The PDK used here is IHP SG13G2 with a modified .lib file: the timing, capacitance and power values were changed, while the .lef, .gds and wire RC files are unchanged. All results below are for the modified .lib, and differ from what the original PDK gives.

<file path="config.mk">
export PLATFORM = ihp-sg13g2
export DESIGN_NAME = spi_reg_bank
export DESIGN_NICKNAME = d
export VERILOG_FILES = /design/src/rtl/spi_reg_bank_pkg.sv /design/src/rtl/spi_reg_bank_sync_edge.sv /design/src/rtl/spi_reg_bank.sv
export SDC_FILE = /design/constraint.sdc
export NUM_CORES = 1
export LEC_CHECK = 0
export BUFFER_PORTS_ARGS = -buffer_cell sg13g2_buf_2
export CAP_MARGIN = 30
export CORE_MARGIN = 25
export CORE_UTILIZATION = 51
export CTS_CLUSTER_SIZE = 8
export DETAILED_ROUTE_END_ITERATION = 10
export LIB_FILES = /design/modified/sg13g2_stdcell_typ_1p20V_25C.lib
export PLACE_DENSITY = 0.85
export SLEW_MARGIN = 20
export SYNTH_ARGS = -nofsm -noshare
export SYNTH_HDL_FRONTEND = slang
export SYNTH_HIERARCHICAL = 1
export SYNTH_SLANG_ARGS = --single-unit
</file>
<file path="constraint.sdc">
create_clock -name clk -period 2 [get_ports clk]
set_input_delay 0.1 -clock clk [delete_from_list [all_inputs] [get_ports clk]]
set_output_delay 0.1 -clock clk [all_outputs]
set_load 0.05 [all_outputs]
</file>
<file path="src/rtl/spi_reg_bank_pkg.sv">
// Shared constants and FSM encoding for the SPI configuration register bank.
package spi_reg_bank_pkg;
    localparam int NUM_REGS   = 9;
    localparam int FRAME_BITS = 16;
    localparam int ADDR_W     = 7;
    localparam int CNT_W      = 5;
    localparam int CNT_SAT    = FRAME_BITS + 1;

    localparam logic [ADDR_W-1:0] ADDR_EN_OUT      = 7'h00;
    localparam logic [ADDR_W-1:0] ADDR_EN_PWM      = 7'h01;
    localparam logic [ADDR_W-1:0] ADDR_CH_3_0      = 7'h02;
    localparam logic [ADDR_W-1:0] ADDR_CH_7_4      = 7'h03;
    localparam logic [ADDR_W-1:0] ADDR_G0_C0_DUTY  = 7'h04;
    localparam logic [ADDR_W-1:0] ADDR_G0_C1_DUTY  = 7'h05;
    localparam logic [ADDR_W-1:0] ADDR_G1_C0_DUTY  = 7'h06;
    localparam logic [ADDR_W-1:0] ADDR_G1_C1_DUTY  = 7'h07;
    localparam logic [ADDR_W-1:0] ADDR_FREQ_DIV    = 7'h08;

    typedef enum logic [1:0] {
        ST_IDLE   = 2'd0,
        ST_RX     = 2'd1,
        ST_COMMIT = 2'd2
    } state_t;
endpackage

</file>
<file path="src/rtl/spi_reg_bank_sync_edge.sv">
// Multi-flop synchronizer for an async pin with single-cycle rise/fall pulses.
module spi_sync_edge #(
    parameter int   STAGES  = 2,
    parameter logic RST_VAL = 1'b0
) (
    input  logic clk,
    input  logic rst_n,
    input  logic i_async,
    output logic o_rise,
    output logic o_fall
);
    logic [STAGES-1:0] r_sync;
    logic              r_dly;
    logic              w_last;

    always_ff @(posedge clk or negedge rst_n) begin
        if (!rst_n) begin
            r_sync <= {STAGES{RST_VAL}};
            r_dly  <= RST_VAL;
        end else begin
            r_sync <= {r_sync[STAGES-2:0], i_async};
            r_dly  <= r_sync[STAGES-1];
        end
    end

    assign w_last = r_sync[STAGES-1];
    assign o_rise = w_last & ~r_dly;
    assign o_fall = ~w_last & r_dly;
endmodule

</file>
<file path="src/rtl/spi_reg_bank.sv">
// SPI mode-0 target driving the PWM block's configuration registers.
module spi_reg_bank #(
    parameter int SYNC_STAGES = 2,
    parameter int NUM_REGS    = spi_reg_bank_pkg::NUM_REGS
) (
    input  logic       clk,
    input  logic       rst_n,
    input  logic       sclk,
    input  logic       copi,
    input  logic       ncs,
    output logic       cipo,
    output logic       wr_strobe,
    output logic [6:0] wr_addr,
    output logic [7:0] reg_en_out,
    output logic [7:0] reg_en_pwm_out,
    output logic [7:0] reg_out_3_0_pwm_gen_channel,
    output logic [7:0] reg_out_7_4_pwm_gen_channel,
    output logic [7:0] reg_pwm_gen_0_ch_0_duty_cycle,
    output logic [7:0] reg_pwm_gen_0_ch_1_duty_cycle,
    output logic [7:0] reg_pwm_gen_1_ch_0_duty_cycle,
    output logic [7:0] reg_pwm_gen_1_ch_1_duty_cycle,
    output logic [7:0] reg_pwm_gen_1_0_frequency_divider
);
    import spi_reg_bank_pkg::*;

    localparam int SLOTS = 9;

    logic                   w_sclk_rise, w_sclk_fall, w_ncs_rise, w_ncs_fall;
    logic [SYNC_STAGES-1:0] r_copi_sync;
    logic                   w_copi;

    state_t                 r_state, w_state_nxt;
    logic                   w_clear, w_commit;
    logic [CNT_W-1:0]       r_cnt;
    logic [FRAME_BITS-1:0]  r_shift, w_shift_nxt;
    logic [ADDR_W-1:0]      w_addr;
    logic [7:0]             r_out, w_rd_data;
    logic                   r_rd_act, r_pend, r_wr_strobe;
    logic [ADDR_W-1:0]      r_wr_addr;
    logic [7:0]             r_regs [SLOTS];

    spi_sync_edge #(.STAGES(SYNC_STAGES), .RST_VAL(1'b0)) u_sclk (
        .clk(clk), .rst_n(rst_n), .i_async(sclk),
        .o_rise(w_sclk_rise), .o_fall(w_sclk_fall)
    );

    spi_sync_edge #(.STAGES(SYNC_STAGES), .RST_VAL(1'b1)) u_ncs (
        .clk(clk), .rst_n(rst_n), .i_async(ncs),
        .o_rise(w_ncs_rise), .o_fall(w_ncs_fall)
    );

    always_ff @(posedge clk or negedge rst_n) begin
        if (!rst_n) r_copi_sync <= '0;
        else        r_copi_sync <= {r_copi_sync[SYNC_STAGES-2:0], copi};
    end
    assign w_copi = r_copi_sync[SYNC_STAGES-1];

    assign w_shift_nxt = {r_shift[FRAME_BITS-2:0], w_copi};
    assign w_addr      = r_shift[FRAME_BITS-2:8];

    // Read data is addressed by the first 8 bits as they complete.
    always_comb begin
        w_rd_data = 8'h00;
        for (int i = 0; i < SLOTS; i++)
            if (i < NUM_REGS && w_shift_nxt[ADDR_W-1:0] == ADDR_W'(i))
                w_rd_data = r_regs[i];
    end

    always_ff @(posedge clk or negedge rst_n) begin
        if (!rst_n) r_state <= ST_IDLE;
        else        r_state <= w_state_nxt;
    end

    always_comb begin
        w_state_nxt = r_state;
        w_clear     = 1'b0;
        w_commit    = 1'b0;
        case (r_state)
            ST_IDLE: begin
                if (w_ncs_fall || r_pend) begin
                    w_state_nxt = ST_RX;
                    w_clear     = 1'b1;
                end
            end
            ST_RX: begin
                if (w_ncs_rise)
                    w_state_nxt = (r_cnt == '0) ? ST_IDLE : ST_COMMIT;
            end
            ST_COMMIT: begin
                w_state_nxt = ST_IDLE;
                w_commit    = (r_cnt == CNT_W'(FRAME_BITS)) && r_shift[FRAME_BITS-1]
                              && (w_addr < ADDR_W'(NUM_REGS));
            end
            default: w_state_nxt = ST_IDLE;
        endcase
    end

    always_ff @(posedge clk or negedge rst_n) begin
        if (!rst_n) begin
            r_cnt       <= '0;
            r_shift     <= '0;
            r_out       <= '0;
            r_rd_act    <= 1'b0;
            r_pend      <= 1'b0;
            r_wr_strobe <= 1'b0;
            r_wr_addr   <= '0;
            for (int i = 0; i < SLOTS; i++) r_regs[i] <= 8'h00;
        end else begin
            r_wr_strobe <= w_commit;
            // A frame start seen during COMMIT is replayed from IDLE next cycle.
            r_pend      <= (r_state == ST_COMMIT) && w_ncs_fall;

            if (w_clear) begin
                r_cnt   <= '0;
                r_shift <= '0;
            end else if (r_state == ST_RX && w_sclk_rise) begin
                r_shift <= w_shift_nxt;
                if (r_cnt != CNT_W'(CNT_SAT)) r_cnt <= r_cnt + 1'b1;
            end

            if (w_commit) begin
                r_wr_addr <= w_addr;
                for (int i = 0; i < SLOTS; i++)
                    if (w_addr == ADDR_W'(i)) r_regs[i] <= r_shift[7:0];
            end

            // The fall right after the load is skipped so bit 7 is stable at the 9th rise.
            if (r_state != ST_RX) begin
                r_rd_act <= 1'b0;
            end else if (w_sclk_rise && r_cnt == CNT_W'(7) && !w_shift_nxt[7]) begin
                r_rd_act <= 1'b1;
                r_out    <= w_rd_data;
            end else if (w_sclk_fall && r_rd_act && r_cnt > CNT_W'(8)) begin
                r_out <= {r_out[6:0], 1'b0};
            end
        end
    end

    assign cipo      = r_rd_act & (r_state == ST_RX) & r_out[7];
    assign wr_strobe = r_wr_strobe;
    assign wr_addr   = r_wr_addr;

    assign reg_en_out                        = r_regs[0];
    assign reg_en_pwm_out                    = r_regs[1];
    assign reg_out_3_0_pwm_gen_channel       = r_regs[2];
    assign reg_out_7_4_pwm_gen_channel       = r_regs[3];
    assign reg_pwm_gen_0_ch_0_duty_cycle     = r_regs[4];
    assign reg_pwm_gen_0_ch_1_duty_cycle     = r_regs[5];
    assign reg_pwm_gen_1_ch_0_duty_cycle     = r_regs[6];
    assign reg_pwm_gen_1_ch_1_duty_cycle     = r_regs[7];
    assign reg_pwm_gen_1_0_frequency_divider = r_regs[8];
endmodule

</file>
<file path="ihp-sg13g2_excerpts/config.mk">
# Excerpt of ihp-sg13g2/config.mk
# The design's config.mk overrides what is set with ?=.
export DONT_USE_CELLS += \
sg13g2_lgcp_1 \
sg13g2_sighold \
sg13g2_slgcp_1 \
sg13g2_dfrbp_2
export CORE_MARGIN ?= 17.5
export PLACE_DENSITY ?= 0.65
export MIN_ROUTING_LAYER    ?= Metal2
export MAX_ROUTING_LAYER    ?= Metal5
</file>
<file path="ihp-sg13g2_excerpts/tech.lef">
# Excerpt of ihp-sg13g2/lef/sg13g2_tech.lef
LAYER Metal1
  TYPE ROUTING ;
  DIRECTION HORIZONTAL ;
  PITCH 0.42 ;
  WIDTH 0.16 ;
END Metal1
LAYER Metal2
  TYPE ROUTING ;
  DIRECTION VERTICAL ;
  PITCH 0.48 ;
  WIDTH 0.20 ;
END Metal2
LAYER Metal3
  TYPE ROUTING ;
  DIRECTION HORIZONTAL ;
  PITCH 0.42 ;
  WIDTH 0.20 ;
END Metal3
LAYER Metal4
  TYPE ROUTING ;
  DIRECTION VERTICAL ;
  PITCH 0.48 ;
  WIDTH 0.20 ;
END Metal4
LAYER Metal5
  TYPE ROUTING ;
  DIRECTION HORIZONTAL ;
  PITCH 0.42 ;
  WIDTH 0.20 ;
END Metal5
# Excerpt of ihp-sg13g2/lef/sg13g2_stdcell.lef
SITE CoreSite
  CLASS CORE ;
  SIZE 0.48 BY 3.78 ;
END CoreSite
</file>
<file path="ihp-sg13g2_excerpts/setRC.tcl">
# Excerpt of ihp-sg13g2/setRC.tcl
# kohm/um and pF/um, for estimates until the routed wires are extracted.
set_layer_rc -layer Metal2 -resistance 2.53519E-03 -capacitance 1.69121E-04
set_layer_rc -layer Metal3 -resistance 1.54329E-03 -capacitance 1.82832E-04
set_layer_rc -layer Metal4 -resistance 6.31424E-04 -capacitance 1.66454E-04
set_layer_rc -layer Metal5 -resistance 6.84051E-04 -capacitance 8.57431E-05
set_wire_rc -signal -resistance 2.07259E-03 -capacitance 1.73072E-04
set_wire_rc -clock -resistance 2.48603E-03 -capacitance 1.44812E-04
</file>
<file path="ihp-sg13g2_excerpts/modified/cells.lib">
/* modified .lib (not the original values) */
/* An excerpt, not the whole library; the values are the modified ones that the flow read. Cells:
   for some kinds of gate, the type with the most instances after synthesis of run 1. Some cells of
   the worst setup path after layout of run 1 are included. Delay tables are given for some arcs of
   that path, cut to the rows and columns near its slews and loads. Where several tables fit an
   arc's edges, the slowest sets its delay; tables that set no delay on this path are left out.
   Further tables are examples, with their first few index points only. Everything else is left out.
   */
/* /design/modified/sg13g2_stdcell_typ_1p20V_25C.lib (modified) */
library (sg13g2_stdcell_typ_1p20V_25C) {
  delay_model : table_lookup;
  capacitive_load_unit (1,pf);
  leakage_power_unit : "1pW";
  time_unit : "1ns";
  voltage_unit : "1V";
  nom_voltage : 1.2;
  power_lut_template (POWER_7x7ds1) {
    variable_1 : input_transition_time;
    variable_2 : total_output_net_capacitance;
  }
  lu_table_template (TIMING_DELAY_7x7ds1) {
    variable_1 : input_net_transition;
    variable_2 : total_output_net_capacitance;
  }
  power_lut_template (passive_POWER_7x1ds1) {
    variable_1 : input_transition_time;
  }
  cell (sg13g2_a21oi_1) {
    area : 9.072;
    cell_leakage_power : 182.018;
    pin (Y) {
      direction : "output";
      function : "!((A1*A2)+B1)";
      timing () {
        related_pin : "A2";
        timing_sense : negative_unate;
        timing_type : combinational;
        cell_fall (TIMING_DELAY_7x7ds1) {
          index_1 ("0.3294, 0.6408");
          index_2 ("0.001, 0.0234, 0.039");
          values ( \
            "0.201414, 0.446749, 0.574893", \
            "0.262642, 0.589647, 0.746025" \
          );
        }
      }
      timing () {
        related_pin : "B1";
        timing_sense : negative_unate;
        timing_type : combinational;
        when : "(A1 * !A2)";
        cell_fall (TIMING_DELAY_7x7ds1) {
          index_1 ("0.0186, 0.0966");
          index_2 ("0.001, 0.0234");
          values ( \
            "0.0380665, 0.127144", \
            "0.0753229, 0.206094" \
          );
        }
      }
      internal_power () {
        related_pin : "B1";
        rise_power (POWER_7x7ds1) {
          index_1 ("0.0186, 0.0966, 0.174");
          index_2 ("0.001, 0.0234, 0.039");
          values ( \
            "0.00213864, 0.00256534, 0.00252598", \
            "0.00208195, 0.00232801, 0.00237381", \
            "0.00222881, 0.00225501, 0.00231175" \
          );
        }
      }
    }
    pin (A1) {
      direction : "input";
      capacitance : 0.00346601;
      rise_capacitance : 0.00343381;
      fall_capacitance : 0.00349821;
    }
    pin (A2) {
      direction : "input";
      capacitance : 0.00350691;
      rise_capacitance : 0.00356019;
      fall_capacitance : 0.00345363;
    }
    pin (B1) {
      direction : "input";
      capacitance : 0.00331003;
      rise_capacitance : 0.00339112;
      fall_capacitance : 0.00322896;
    }
  }
  cell (sg13g2_and2_1) {
    area : 9.072;
    cell_leakage_power : 297.238;
    pin (X) {
      direction : "output";
      function : "(A*B)";
      timing () {
        related_pin : "A";
        timing_sense : positive_unate;
        timing_type : combinational;
        cell_rise (TIMING_DELAY_7x7ds1) {
          index_1 ("0.0966, 0.174");
          index_2 ("0.001, 0.0234");
          values ( \
            "0.11326, 0.193482", \
            "0.137553, 0.218724" \
          );
        }
      }
    }
    pin (A) {
      direction : "input";
      capacitance : 0.00246628;
      rise_capacitance : 0.00246804;
      fall_capacitance : 0.00246452;
    }
    pin (B) {
      direction : "input";
      capacitance : 0.00246004;
      rise_capacitance : 0.00251181;
      fall_capacitance : 0.00240826;
    }
  }
  cell (sg13g2_buf_1) {
    area : 7.2576;
    cell_leakage_power : 176.507;
    pin (X) {
      direction : "output";
      function : "A";
    }
    pin (A) {
      direction : "input";
      capacitance : 0.0026029;
      rise_capacitance : 0.00263664;
      fall_capacitance : 0.00256916;
    }
  }
  cell (sg13g2_buf_4) {
    area : 14.5152;
    pin (X) {
      direction : "output";
      function : "A";
      timing () {
        related_pin : "A";
        timing_sense : positive_unate;
        timing_type : combinational;
        cell_rise (TIMING_DELAY_7x7ds1) {
          index_1 ("0.0186, 0.0966, 0.174");
          index_2 ("0.001, 0.0936");
          values ( \
            "0.114089, 0.23582", \
            "0.181225, 0.30486", \
            "0.228731, 0.356348" \
          );
        }
      }
    }
    pin (A) {
      direction : "input";
      capacitance : 0.00425747;
      rise_capacitance : 0.00443808;
      fall_capacitance : 0.00407688;
    }
  }
  cell (sg13g2_dfrbpq_1) {
    area : 48.9888;
    cell_leakage_power : 954.665;
    pin (Q) {
      direction : "output";
      function : "IQ";
    }
    pin (CLK) {
      direction : "input";
      capacitance : 0.00276968;
      rise_capacitance : 0.00296935;
      fall_capacitance : 0.00253673;
      internal_power () {
        rise_power (passive_POWER_7x1ds1) {
          index_1 ("0.0186, 0.0966, 0.174");
          values ( \
            "0.0132562, 0.0127926, 0.0128243" \
          );
        }
      }
    }
    pin (D) {
      direction : "input";
      capacitance : 0.00141962;
      rise_capacitance : 0.00140953;
      fall_capacitance : 0.00142972;
    }
    pin (RESET_B) {
      direction : "input";
      capacitance : 0.00508666;
      rise_capacitance : 0.00509659;
      fall_capacitance : 0.00507838;
    }
    ff (IQ,IQN) {
      clear : "RESET_B'";
      clocked_on : "CLK";
      next_state : "D";
    }
  }
  cell (sg13g2_dfrbpq_2) {
    area : 50.8032;
    pin (Q) {
      direction : "output";
      function : "IQ";
      timing () {
        related_pin : "CLK";
        timing_sense : non_unate;
        timing_type : rising_edge;
        cell_rise (TIMING_DELAY_7x7ds1) {
          index_1 ("0.0186, 0.0966, 0.174");
          index_2 ("0.001, 0.0468, 0.078");
          values ( \
            "0.286389, 0.409109, 0.483595", \
            "0.350598, 0.473302, 0.547732", \
            "0.394523, 0.5172, 0.591559" \
          );
        }
      }
    }
    pin (CLK) {
      direction : "input";
      capacitance : 0.00277906;
      rise_capacitance : 0.00297907;
      fall_capacitance : 0.00254571;
    }
    pin (D) {
      direction : "input";
      capacitance : 0.00142328;
      rise_capacitance : 0.00141333;
      fall_capacitance : 0.00143324;
    }
    pin (RESET_B) {
      direction : "input";
      capacitance : 0.00513072;
      rise_capacitance : 0.00514108;
      fall_capacitance : 0.00512209;
    }
    ff (IQ,IQN) {
      clear : "RESET_B'";
      clocked_on : "CLK";
      next_state : "D";
    }
  }
  cell (sg13g2_inv_1) {
    area : 5.4432;
    cell_leakage_power : 112.776;
    pin (Y) {
      direction : "output";
      function : "!(A)";
      timing () {
        related_pin : "A";
        timing_sense : negative_unate;
        timing_type : combinational;
        cell_rise (TIMING_DELAY_7x7ds1) {
          index_1 ("0.0186, 0.0966, 0.174");
          index_2 ("0.001, 0.0234");
          values ( \
            "0.0265285, 0.109517", \
            "0.0513851, 0.164319", \
            "0.0638025, 0.207729" \
          );
        }
      }
    }
    pin (A) {
      direction : "input";
      capacitance : 0.00252336;
      rise_capacitance : 0.0025689;
      fall_capacitance : 0.00247782;
    }
  }
  cell (sg13g2_mux2_1) {
    area : 18.144;
    cell_leakage_power : 369.509;
    pin (X) {
      direction : "output";
      function : "(!S*A0)+(S*A1)";
      timing () {
        related_pin : "A0";
        timing_sense : positive_unate;
        timing_type : combinational;
        cell_rise (TIMING_DELAY_7x7ds1) {
          index_1 ("0.0186, 0.0966");
          index_2 ("0.001, 0.0234");
          values ( \
            "0.0878716, 0.166418", \
            "0.127371, 0.206288" \
          );
        }
      }
      internal_power () {
        related_pin : "S";
        rise_power (POWER_7x7ds1) {
          index_1 ("0.0186, 0.0966");
          index_2 ("0.001, 0.0234, 0.039");
          values ( \
            "0.0144321, 0.0150372, 0.0150809", \
            "0.0142868, 0.0148613, 0.0149542" \
          );
        }
      }
    }
    pin (A0) {
      direction : "input";
      capacitance : 0.0030308;
      rise_capacitance : 0.00307708;
      fall_capacitance : 0.00298451;
    }
    pin (A1) {
      direction : "input";
      capacitance : 0.00314422;
      rise_capacitance : 0.00319032;
      fall_capacitance : 0.00309813;
    }
    pin (S) {
      direction : "input";
      capacitance : 0.00550484;
      rise_capacitance : 0.00555528;
      fall_capacitance : 0.00545439;
    }
  }
  cell (sg13g2_nand2_1) {
    area : 7.2576;
    cell_leakage_power : 109.682;
    pin (Y) {
      direction : "output";
      function : "!(A*B)";
      timing () {
        related_pin : "A";
        timing_sense : negative_unate;
        timing_type : combinational;
        cell_rise (TIMING_DELAY_7x7ds1) {
          index_1 ("0.0186, 0.0966, 0.174");
          index_2 ("0.001, 0.0234, 0.039");
          values ( \
            "0.0229452, 0.0877289, 0.131397", \
            "0.0441427, 0.130808, 0.176034", \
            "0.0547211, 0.164941, 0.215568" \
          );
        }
      }
    }
    pin (A) {
      direction : "input";
      capacitance : 0.00352083;
      rise_capacitance : 0.00357172;
      fall_capacitance : 0.00346995;
    }
    pin (B) {
      direction : "input";
      capacitance : 0.00363331;
      rise_capacitance : 0.00377716;
      fall_capacitance : 0.00348944;
    }
  }
  cell (sg13g2_nor2_1) {
    area : 7.2576;
    cell_leakage_power : 104.484;
    pin (Y) {
      direction : "output";
      function : "!(A+B)";
      timing () {
        related_pin : "A";
        timing_sense : negative_unate;
        timing_type : combinational;
        cell_rise (TIMING_DELAY_7x7ds1) {
          index_1 ("0.0186, 0.0966");
          index_2 ("0.001, 0.0234, 0.039");
          values ( \
            "0.060405, 0.249, 0.378282", \
            "0.0944793, 0.293818, 0.423534" \
          );
        }
      }
    }
    pin (A) {
      direction : "input";
      capacitance : 0.00288865;
      rise_capacitance : 0.00286157;
      fall_capacitance : 0.00291572;
    }
    pin (B) {
      direction : "input";
      capacitance : 0.00277311;
      rise_capacitance : 0.00284313;
      fall_capacitance : 0.00270307;
    }
  }
  cell (sg13g2_o21ai_1) {
    area : 9.072;
    cell_leakage_power : 168.431;
    pin (Y) {
      direction : "output";
      function : "!((A1+A2)*B1)";
      timing () {
        related_pin : "A1";
        timing_sense : negative_unate;
        timing_type : combinational;
        cell_rise (TIMING_DELAY_7x7ds1) {
          index_1 ("0.0966, 0.174, 0.3294, 0.6408");
          index_2 ("0.001, 0.0234");
          values ( \
            "0.153511, 0.412212", \
            "0.183353, 0.456862", \
            "0.22569, 0.538579", \
            "0.28507, 0.674643" \
          );
        }
      }
    }
    pin (A1) {
      direction : "input";
      capacitance : 0.00316926;
      rise_capacitance : 0.00325633;
      fall_capacitance : 0.00308218;
    }
    pin (A2) {
      direction : "input";
      capacitance : 0.00314016;
      rise_capacitance : 0.00331589;
      fall_capacitance : 0.00296444;
    }
    pin (B1) {
      direction : "input";
      capacitance : 0.00301705;
      rise_capacitance : 0.00310164;
      fall_capacitance : 0.00293246;
    }
  }
  cell (sg13g2_or4_1) {
    area : 14.5152;
    cell_leakage_power : 240.771;
    pin (X) {
      direction : "output";
      function : "(A+B+C+D)";
      timing () {
        related_pin : "A";
        timing_sense : positive_unate;
        timing_type : combinational;
        cell_rise (TIMING_DELAY_7x7ds1) {
          index_1 ("0.0186, 0.0966");
          index_2 ("0.001, 0.0234, 0.039");
          values ( \
            "0.0830865, 0.168745, 0.223092", \
            "0.136075, 0.221545, 0.275911" \
          );
        }
      }
    }
    pin (A) {
      direction : "input";
      capacitance : 0.00230319;
      rise_capacitance : 0.00231491;
      fall_capacitance : 0.00229147;
    }
    pin (B) {
      direction : "input";
      capacitance : 0.00222246;
      rise_capacitance : 0.0022537;
      fall_capacitance : 0.00219123;
    }
    pin (C) {
      direction : "input";
      capacitance : 0.00219331;
      rise_capacitance : 0.00223868;
      fall_capacitance : 0.00214794;
    }
    pin (D) {
      direction : "input";
      capacitance : 0.00212024;
      rise_capacitance : 0.00221305;
      fall_capacitance : 0.00202743;
    }
  }
  cell (sg13g2_xor2_1) {
    area : 14.5152;
    cell_leakage_power : 223.629;
    pin (X) {
      direction : "output";
      function : "(A^B)";
      timing () {
        related_pin : "A";
        timing_sense : non_unate;
        timing_type : combinational;
        cell_rise (TIMING_DELAY_7x7ds1) {
          index_1 ("0.0186, 0.0966");
          index_2 ("0.001, 0.0234, 0.039");
          values ( \
            "0.0839785, 0.272654, 0.401877", \
            "0.124896, 0.319987, 0.449631" \
          );
        }
      }
    }
    pin (A) {
      direction : "input";
      capacitance : 0.00499838;
      rise_capacitance : 0.00505788;
      fall_capacitance : 0.00493889;
    }
    pin (B) {
      direction : "input";
      capacitance : 0.00446798;
      rise_capacitance : 0.00453859;
      fall_capacitance : 0.00439737;
    }
  }
}
</file>
Results with the modified .lib:
# Word level (Yosys, flattened, before mapping)
# Cells that the tools add are included.
# totals
ff_bits,121
in_bits,5
# classes
add_sub_neg,1
magnitude_cmp,2
n_eq_ne,24
mux,25
n_bitwise,11
reduce_logical,30
# op_table
cell,count
two-way mux 8 bit,11
"== test 7 x 3 -> 1 bit, second input constant",8
two-way mux 16 bit,2
"== test 7 x 2 -> 1 bit, second input constant",4
AND reduction 2 bit,12
two-way mux 5 bit,3
"== test 7 x 1 -> 1 bit, second input constant",2
"== test 7 x 4 -> 1 bit, second input constant",2
logical NOT 7 bit,2
logical AND 1 bit,8
nonzero test 2 bit,4
"< comparator 7 x 4 -> 1 bit, second input constant",1
bitwise AND 1 bit,6
two-way mux 2 bit,3
"adder 5 x 1 -> 5 bit, second input constant",1
"== test 5 x 3 -> 1 bit, second input constant",1
"== test 5 bit, second input constant",1
"greater-than comparator 5 x 4 -> 1 bit, second input constant",1
logical NOT 5 bit,1
two-way mux 1 bit,5
"inequality test 5 bit, second input constant",1
inverter 1 bit,5
"inequality test 2 x 1 -> 1 bit, second input constant",2
one-hot mux 2 bit (2 select lines),1
other kinds (6),6

# Logic depth before layout (Yosys ltp)
# Gate-level depths: netlist of run 1.
# logic_depth
ltp_word,11
depth_mapped,7

# Modules after synthesis
# The synthesis of run 1 kept the hierarchy.
# modules_own_cells
mod,instances,cells_each,area_each_um2
spi_reg_bank,1,480,9860.7
spi_sync_edge at u_ncs,1,6,170.6
spi_sync_edge at u_sclk,1,5,165.1

# Least setup slack after synthesis of run 1
# Ideal clock, no wire load.
# synth_timing
path_kind,reg-to-reg
start,register r_shift[13]
end,register r_regs (netlist bit reg_out_7_4_pwm_gen_channel[3])
t_arrival_ps,1723
required_ps,1782
slack_ps,59
path_stages_with_launch,6
period_less_slack_ps,1941
path_cell_list,dfrbpq_1 nor4_2 nand4_1 nor4_2 buf_8 mux2_1
# synth_via
elab_chain_cells,4
elab_cells_between_ends,5
cone_classes,1 x order compare; 1 x eq/ne; 1 x mux; 2 x reduce/logical
# synth_lines
item,line_no,source
start: declaration,spi_reg_bank.sv:35,"logic [FRAME_BITS-1:0] r_shift, w_shift_nxt;"
start signal: assignment,spi_reg_bank.sv:117,r_shift <= w_shift_nxt;
< comparator 7 x 4 -> 1 bit,spi_reg_bank.sv:92,&& (w_addr < ADDR_W'(NUM_REGS));
logical AND 1 bit,spi_reg_bank.sv:92,
two-way mux 1 bit,spi_reg_bank.sv:78,case (r_state)
AND reduction 2 bit (no line) (*),n/a,
end signal: indexed assignment,spi_reg_bank.sv:124,if (w_addr == ADDR_W'(i)) r_regs[i] <= r_shift[7:0];
end: declaration,spi_reg_bank.sv:40,logic [7:0] r_regs [SLOTS];
# Every way passes the cells marked *; elsewhere a longest branch is shown, timed or not.
# A chain may end at the register's enable or synchronous reset.

# Worst setup path after layout of run 1
# layout_timing
start,register r_shift[0]
end,register r_out[7]
# layout_via
elab_chain_cells,11
elab_cells_between_ends,19
cone_classes,8 x eq/ne; 10 x mux; 1 x reduce/logical
# layout_lines
item,line_no,source
logical NOT 7 bit,spi_reg_bank.sv:65,if (i < NUM_REGS && w_shift_nxt[ADDR_W-1:0] == ADDR_W'(i))
two-way mux 8 bit (8 in a row),spi_reg_bank.sv:65,
two-way mux 8 bit (*),spi_reg_bank.sv:65,
two-way mux 8 bit (*),spi_reg_bank.sv:130,end else if (w_sclk_rise && r_cnt == CNT_W'(7) && !w_shift_nxt[7]) begin
end signal: assignment,spi_reg_bank.sv:132,r_out <= w_rd_data;
end signal: assignment,spi_reg_bank.sv:134,"r_out <= {r_out[6:0], 1'b0};"
end: declaration,spi_reg_bank.sv:37,"logic [7:0] r_out, w_rd_data;"
# Marks and branches as above.

# Use of the excerpt's cells after synthesis of run 1
# synth_cells_by_type
cell_type,count,area_um2
dfrbpq_1,121,5927.6
mux2_1,86,1560.4
nand2_1,47,341.1
a21oi_1,40,362.9
o21ai_1,25,226.8
buf_1,24,174.2
nor2_1,22,159.7
inv_1,13,70.8
and2_1,10,90.7
xor2_1,2,29.0
or4_1,1,14.5
types not in the excerpt (21),100,1238.7
total,491,10196.4

# Worst setup path after layout of run 1, arc by arc
# Loads are pin plus wire capacitance. Wire resistance can move a delay away from a plain table lookup.
# layout_launch
path_kind,reg-to-reg
launch_clk_at_ns,0.6760
# layout_path_arcs
cell_type,pins,edge_in_out,input_wire_delay_ns,in_slew_ns,load_cap_pF,cell_delay_ns,t_out_ns
dfrbpq_2,CLK -> Q,rise -> rise,0.0000,0.0394,0.0428,0.4150,1.0910
buf_4,A -> X,rise -> rise,0.0008,0.1653,0.0530,0.2944,1.3862
and2_1,A -> X,rise -> rise,0.0001,0.1146,0.0056,0.1356,1.5219
a21oi_1,B1 -> Y,rise -> fall,0.0001,0.0443,0.0106,0.0945,1.6165
o21ai_1,A1 -> Y,fall -> rise,0.0002,0.1763,0.0205,0.4219,2.0385
a21oi_1,A2 -> Y,rise -> fall,0.0006,0.3803,0.0053,0.2606,2.2998
o21ai_1,A1 -> Y,fall -> rise,0.0001,0.1638,0.0018,0.1896,2.4894
# layout_capture
t_arrival_ns,2.4894
required_ns,2.4353
slack_ns,-0.0542

Results with the modified .lib:
==> summary.txt, run 1 <==
Max Fanout on Critical Path: 6
Final nets: 691
Fin Hold WS: 0.192 ns
Die Wd: 191 um
Fillers: 812
Multi-input logic area: 0.00390 mm^2
Uppermost layer routed: Metal4
Top cells by count, synth: 121 x dfrbpq_1, 86 x mux2_1, 47 x nand2_1
Power density cells: 744 mW/mm^2
CTS Sinks: 121
Failing checks: fanout limit, setup timing
Tot Pwr: 9.91 mW
TritonCTS Buffers: 49
Grt total ovfl: 0
Via count of the routed design: 4807
Internal power: 8.52 mW
Placement Setup Slack: -0.0478 ns
FF+latch count, synth: 121
Metal4 routed WL: 2.05 mm
Final hold vios: 0
Util after Layout: 0.677
Outcome: complete, but fails checks
Post-DRT Antenna Nets: 0
Initial antenna violation count: 0
Pre-antenna DRT Iters: 5
Vias in the first global route: 4722
First-pass GRT wire length: 36.5 mm
Sw power: 1.39 mW
Post-Route Skew: 0.00893 ns
Final worst setup slack: -0.0542 ns
Syn_nets: 496
Detailed-routing wirelength on Metal2: 13.0 mm
Total Routing Usage GR: 0.0896
Vias per cell: 6.96
Post-synth top flop: dfrbpq_1
Sequential share of power: 0.410
Max-fanout violation count: 1
Worst Max-Slew Pin Slew: 0.452 ns
Count leader, synth: dfrbpq_1
Share of layout cells above drive strength 1: 0.304
Worst min-delay path class: in -> reg
# IOs: 86
WL per Instance: 35.7 um
Worst EP required: 2.44 ns
DR iter-0 viols: 456
Max_cap viols: 0
Reg2Reg Depth: 6
Metal3 Routed Length: 9.61 mm
CTS max path bufs: 3
Site row count: 37
Crit. End Element: flip-flop
Comb pwr share: 0.073
Switching share of power: 0.141
Number of remaining DRC errors: 0
Tap Count: 0
Antenna cell count: 0
Initial Utilization: 0.518
Setup violators final: 1
Die area: 0.0366 mm^2
Synth-to-Final Area Change: 30.7%
Post-synth top area cell: dfrbpq_1
Dpl hpwl: 16.5 mm
Hold Path Depth: 3
Clock slew at reported path FFs: 0.04 ns
Mean Syn Cell Area: 20.8 um^2
CP Class: reg -> reg
Post-Synthesis Cells: 491
TritonCTS clock tree: built
Total wire length: 24.7 mm
Highest clock rate: 487 MHz
Period utilisation layout: 1.03
Clock power frac: 0.517
Library cells used by synthesis: 32
Max IR drop VDD: 9.00 mV
Pin count of the biggest net entering global routing: 17
GPL Wtd Cong: 0.525
I/O Buffers: 85
Core area: 0.0197 mm^2
Clock Tree Root: buf_8
Share of the synthesized area in the top cell type: 0.581
Fin crit period: 2.05 ns
Storage element area: 0.00595 mm^2
CP arrival: 2.49 ns
Synth area leaders: dfrbpq_1 58%, mux2_1 15%, a21oi_1 3.6%, nand2_1 3.3%, o21ai_1 2.2%
Rel. slew slack: 0.820
Final Max Slew Viols: 0
Post-Syn Area: 0.0102 mm^2
Final non-filler cell total: 691
Die span in y: 191 um
Post-synthesis sequential area ratio: 0.581
Clock H-tree levels: 5
Placed cells: 617
Leakage: 805 nW
Startpoint types: flip-flop
YS warnings: 5
RSZ-0062 raised after global routing: yes
Worst-skew pair later-pin latency: 0.68 ns
Flop-to-flop setup slack: -0.05 ns
state kept, by name, indices dropped and copies added, names as in the netlist, 8 cells and up:
signal	cells
reg_pwm_gen_0_ch_1_duty_cycle	8
reg_en_pwm_out	8
reg_pwm_gen_1_ch_0_duty_cycle	8
reg_pwm_gen_0_ch_0_duty_cycle	8
reg_out_7_4_pwm_gen_channel	8
reg_pwm_gen_1_ch_1_duty_cycle	8
reg_out_3_0_pwm_gen_channel	8
r_out	8
reg_pwm_gen_1_0_frequency_divider	8
r_shift	16
reg_en_out	8
kinds of logic after synthesis:
logic type             count (synthesis)  share of synthesized area
XOR/XNOR                               3                    0.00427
AO/OA/AOI/OAI                         85                     0.0807
multiplexers                          89                      0.164
buffers and inverters                 54                     0.0434
AND/OR/NAND/NOR                      139                      0.126
flip-flops                           121                      0.581
repair_timing:
action / 4_1_cts / 5_1_grt
endpoints found under the hold margin: 9 / 0
endpoints found under the setup margin: 33 / 70
resized for setup: 15 / 27
setup buffers: 8 / 7
pin swaps: 6 / 13
cloned: 0 / 0
hold buffers: 4 / 0
path summary, 6_finish.rpt:
kind,from,to
setup / recovery,r_shift[0]$_DFFE_PN0P_,r_out[7]$_DFFE_PN0P_
min in group asynchronous,rst_n,reg_pwm_gen_1_ch_1_duty_cycle[5]$_DFFE_PN0P_
hold reg to reg,r_copi_sync[0]$_DFF_PN0_,r_copi_sync[1]$_DFF_PN0_
max in group asynchronous,rst_n,reg_out_7_4_pwm_gen_channel[0]$_DFFE_PN0P_
setup reg to reg,r_shift[0]$_DFFE_PN0P_,r_out[7]$_DFFE_PN0P_
hold / removal,ncs,u_ncs/r_sync[0]$_DFF_PN1_
metrics by stage:
step,setup TNS (ns),area [um^2]
after CTS,0,13200
after global routing,-1.41,13300
after global placement,0,11400
final,-0.0542,13300
after detailed placement,-0.499,11400
after floorplan,0,10200
worst max-delay path, cell delays in order, from the launching register on:
cell	delay (ns)
dfrbpq_2	0.41
buf_4	0.29
and2_1	0.14
a21oi_1	0.09
o21ai_1	0.42
a21oi_1	0.26
o21ai_1	0.19
placed cells by master (no fill, tap or decap), types with 2 or more instances in the layout:
cell           synthesis  layout
mux4_1                 3       3
dfrbpq_1             121     109
buf_8                  3      47
nor4_2                 4       5
nor2b_1               11       8
buf_16                 0      16
a21oi_2                0       4
nor3_1                10       7
a22oi_1               15      15
a21oi_1               40      36
nor3_2                 4       7
nor4_1                 3       2
nand2_1               47      46
a221oi_1               4       4
buf_4                  0       7
inv_1                 13      12
buf_2                 14     102
nand3_1                3       3
nor2b_2                2       5
xor2_1                 2       2
dlygate4sd3_1          0       4
buf_1                 24      65
nand2b_1               4       4
nor2_1                22      21
and2_1                10      10
nand3b_1               2       2
dfrbpq_2               0      12
and3_1                 4       4
nand4_1                8       8
mux2_1                86      86
o21ai_1               25      25
power by group through the flow:
stage / Sequential, mW / Combinational, mW / Clock [mW]
after floorplan: 4.08 / 0.353 / 0
after global placement: 4.09 / 0.560 / 0
after detailed placement: 4.09 / 0.575 / 0
after CTS: 4.05 / 0.619 / 5.13
after global routing: 4.07 / 0.761 / 5.28
final: 4.06 / 0.723 / 5.13
area by class of cell:
| class | count | share of cell area |
|---|---|---|
| Multi-Input combinational cell | 316 | 0.293 |
| Timing Repair Buffer | 185 | 0.137 |
| Clock buffer | 56 | 0.118 |
| Inverter | 13 | 0.00545 |
| Sequential cell | 121 | 0.447 |
routing by layer:
| metal | vias to the layer above | GRT usage |
|---|---|---|
| Metal3 | 281 | 0.124 |
| Metal1 | 2232 | - |
| Metal2 | 2294 | 0.237 |
| Metal4 | 0 | 0.0119 |
| Metal5 | - | 0 |
Power figures use the tool's default switching activity.
==> run 2, diff against run 1 <==
--- a/config.mk
+++ b/config.mk
@@ -8,13 +8,12 @@
 export BUFFER_PORTS_ARGS = -buffer_cell sg13g2_buf_2
 export CAP_MARGIN = 30
 export CORE_MARGIN = 25
-export CORE_UTILIZATION = 51
+export CORE_UTILIZATION = 40
 export CTS_CLUSTER_SIZE = 8
 export DETAILED_ROUTE_END_ITERATION = 10
 export LIB_FILES = /design/modified/sg13g2_stdcell_typ_1p20V_25C.lib
-export PLACE_DENSITY = 0.85
+export PLACE_DENSITY = 0.71
 export SLEW_MARGIN = 20
 export SYNTH_ARGS = -nofsm -noshare
 export SYNTH_HDL_FRONTEND = slang
-export SYNTH_HIERARCHICAL = 1
 export SYNTH_SLANG_ARGS = --single-unit
Results with the modified .lib:
==> summary.txt, run 2 <==
TritonCTS Buffers: 49 (unchanged)
Comb pwr share: 0.070 (-0.003)
Internal power: 8.51 mW (about the same)
Commonest non-fill, non-tap cell in the layout: dfrbpq_1
Final Max Slew Viols: 0 (unchanged)
CP cell instances: nand2b_1, or4_1, nor4_2, nand3_1, buf_8, mux2_1
WL per Instance: 33.8 um (-5.5%)
Initial Utilization: 0.406 (-0.112)
Library cells used by synthesis: 34 (+6.3%)
GR Util Metal2: 0.170 (-0.0670)
Clock power frac: 0.520 (+0.003)
DR iter-0 viols: 268 (-41%)
RSZ-0062 raised after global routing: yes
Metal4 routed WL: 675 um (-67%)
Highest clock rate: 511 MHz (+5.0%)
Syn_nets: 489 (-1.4%)
Synth-to-Final Area Change: 29.9%
Fin crit period: 1.96 ns (-0.0987 ns)
Setup violators final: 0 (-1)
Period utilisation layout: 0.978 (-0.0494)
Post-Synthesis Cells: 484 (-1.4%)
Rel. slew slack: 0.848 (+0.0282)
CTS max path bufs: 3 (unchanged)
I/O Buffers: 85 (unchanged)
Dpl hpwl: 17.5 mm (+6.1%)
Share of the synthesized area in the top cell type: 0.575 (-0.00646)
Total Routing Usage GR: 0.0702 (-0.0194)
Synth area leaders: dfrbpq_1 57%, mux2_1 15%, nand2_1 3.8%, a21oi_1 2.7%, mux4_1 2.6%
Antenna cell count: 0 (unchanged)
Max_cap viols: 0 (unchanged)
FF+latch count, synth: 121 (unchanged)
Setup TNS: 0 ns (+0.0542 ns)
Placed inst area: 0.0115 mm^2 (+0.60%)
Most frequent cells in the layout: 114 x dfrbpq_1, 102 x buf_2, 88 x mux2_1
Crit. End Element: flip-flop
Sw power: 1.31 mW (-5.7%)
Share of layout cells above drive strength 1: 0.283 (-0.0205)
Grt total ovfl: 0 (unchanged)
CP Class: reg -> reg
Worst-skew pair later-pin latency: 0.69 ns (about the same)
Max-fanout violation count: 1 (unchanged)
Power density cells: 734 mW/mm^2 (-1.4%)
Die area: 0.0443 mm^2 (+21%)
CP arrival: 2.43 ns (-0.06 ns)
Failing checks: fanout limit
CTS Sinks: 121 (unchanged)
Placement Setup Slack: 0.0133 ns (+0.0611 ns)
Sequential share of power: 0.411 (about the same)
Total wire length: 23.5 mm (-5.0%)
Final hold vios: 0 (unchanged)
GR peak layer: Metal2
TritonCTS clock tree: built
Final nets: 695 (+0.58%)
Layout Cell Area excl Fill: 0.0134 mm^2 (+0.50%)
Pre-antenna DRT Iters: 4 (-1)
Worst EP required: 2.48 ns (+0.04 ns)
First-pass GRT wire length: 35.3 mm (-3.4%)
Metal4 Usage GRT: 0.00206 (-0.00981)
Max Fanout on Critical Path: 8 (+2)
Metal3 Routed Length: 10.6 mm (+10%)
Vias in the first global route: 4617 (-2.2%)
Top cells by count, synth: 121 x dfrbpq_1, 88 x mux2_1, 54 x nand2_1
Max IR drop VDD: 17.8 mV (+98%)
Switching share of power: 0.134 (-0.00691)
Leakage: 1290 nW (+60%)
Worst min-delay path class: in -> reg
Detailed-routing wirelength on Metal2: 12.2 mm (-6.7%)
Final non-filler cell total: 695 (+0.58%)
GPL Wtd Cong: 0.564 (+7.4%)
Die span in y: 211 um (+10%)
Post-synth top flop: dfrbpq_1
Clock H-tree levels: 5 (unchanged)
Worst Max-Slew Pin Slew: 0.381 ns (-0.0707 ns)
Post-synthesis sequential area ratio: 0.575 (-0.00646)
Number of remaining DRC errors: 0 (unchanged)
Die Wd: 211 um (+10%)
Outcome: complete, but fails checks
# IOs: 86 (unchanged)
Max reg flops: 16 (unchanged)
Core area: 0.0254 mm^2 (+29%)
Clock Tree Root: buf_8
Post-DRT Antenna Nets: 0 (unchanged)
Placed cells: 622 (+0.81%)
Startpoint types: flip-flop
Critical path's slowest cell: or4_1
Metal3 Usage GRT: 0.115 (-0.00926)
Post-Route Skew: 0.00995 ns (+0.00102 ns)
Tap Count: 0 (unchanged)
Site row count: 42 (+14%)
Count leader, synth: dfrbpq_1
Biggest register: r_shift
Mean Syn Cell Area: 21.3 um^2 (+2.6%)
CP max stage delay: 0.35 ns (-0.07 ns)
Post-synth top area cell: dfrbpq_1
YS warnings: 1 (-4)
Via count of the routed design: 4421 (-8.0%)
Clock slew at reported path FFs: 0.04 ns (about the same)
Post-Syn Area: 0.0103 mm^2 (+1.1%)
Initial antenna violation count: 0 (unchanged)
Pin count of the biggest net entering global routing: 17 (unchanged)
Final worst setup slack: 0.0446 ns (+0.0987 ns)
Vias per cell: 6.36 (-8.6%)
run 2: cell types whose count changed in the layout (fill, tap and decap cells not counted), moves of 5 or more:
| cell | previous run | this run |
|---|---|---|
| a21o_1 | 0 | 7 |
| a21oi_1 | 36 | 31 |
| a22oi_1 | 15 | 6 |
| buf_1 | 65 | 78 |
| dfrbpq_1 | 109 | 114 |
| dfrbpq_2 | 12 | 7 |
| nand2_1 | 46 | 53 |
| nand2b_1 | 4 | 10 |
| nand4_1 | 8 | 3 |
| nor2_1 | 21 | 16 |
| o21ai_1 | 25 | 12 |
run 2: worst max-delay path, delay by kind of cell, from the launching register on:
kind                   cells  cell delay (ns)
buffers and inverters      1             0.24
DFF                        1             0.31
muxes                      1             0.17
and+or+nand+nor            4             1.03
run 2: metrics by stage:
step | hold slack [ns] | total power [mW] | utilization
finish | 0.202 | 9.83 | 0.528
global route | 0.171 | 10.0 | 0.528
CTS | 0.188 | 9.75 | 0.517
detailed placement | 0.262 | 4.67 | 0.452
global placement | 0.259 | 4.65 | 0.452
floorplan | 0.155 | 4.46 | -
run 2: worst paths after layout:
kind,start,slack (ns),cells after the start,to
worst max-delay path,r_state[0]$_DFFE_PN0P_,0.04,6,reg_out_7_4_pwm_gen_channel[4]$_DFFE_PN0P_
worst min-delay path,sclk,0.20,2,u_sclk.r_sync[0]$_DFF_PN0_
worst max register to register,r_state[0]$_DFFE_PN0P_,0.04,6,reg_out_7_4_pwm_gen_channel[4]$_DFFE_PN0P_
worst min register to register,u_sclk.r_sync[0]$_DFF_PN0_,0.34,0,u_sclk.r_sync[1]$_DFF_PN0_
max in group asynchronous,rst_n,1.04,5,reg_en_out[3]$_DFFE_PN0P_
min in group asynchronous,rst_n,0.28,2,r_shift[13]$_DFFE_PN0P_
run 2: cells by family after synthesis:
kind of cell              count (synthesis)  share of synthesized area
AOI/OAI and AO/OA                        62                     0.0612
DFF                                     121                      0.575
and+or+nand+nor                         149                      0.129
muxes                                    95                      0.181
buffers and inverters                    54                     0.0496
xor gates and xnor gates                  3                    0.00422
run 2: cell type report:
cell class | count | area (um^2)
Clock buffer | 56 | 1570
Fill cell | 1353 | 12000
Sequential cell | 121 | 5940
Multi-Input combinational cell | 309 | 3920
Inverter | 13 | 70.8
Timing Repair Buffer | 196 | 1890
run 2: metal layers:
metal   vias up  share of wire
Metal3       90           0.45
Metal1     2217              -
Metal4        4          0.029
Metal2     2110           0.52
Metal5        -        0.00098
run 2: repair_timing:
action | in CTS | in global routing
hold buffers | 3 | 0
resized for setup | 1 | 43
pin swaps | 1 | 12
setup buffers | 3 | 11
hold endpoints to repair | 3 | 0
setup endpoints to repair | 11 | 92
run 2: power groups by stage:
stage	logic [mW]	registers [mW]	clock network, mW
after detailed placement	0.587	4.08	0
after global routing	0.726	4.04	5.27
after global placement	0.572	4.07	0
after CTS	0.596	4.03	5.12
final	0.684	4.04	5.11
after floorplan	0.390	4.07	0
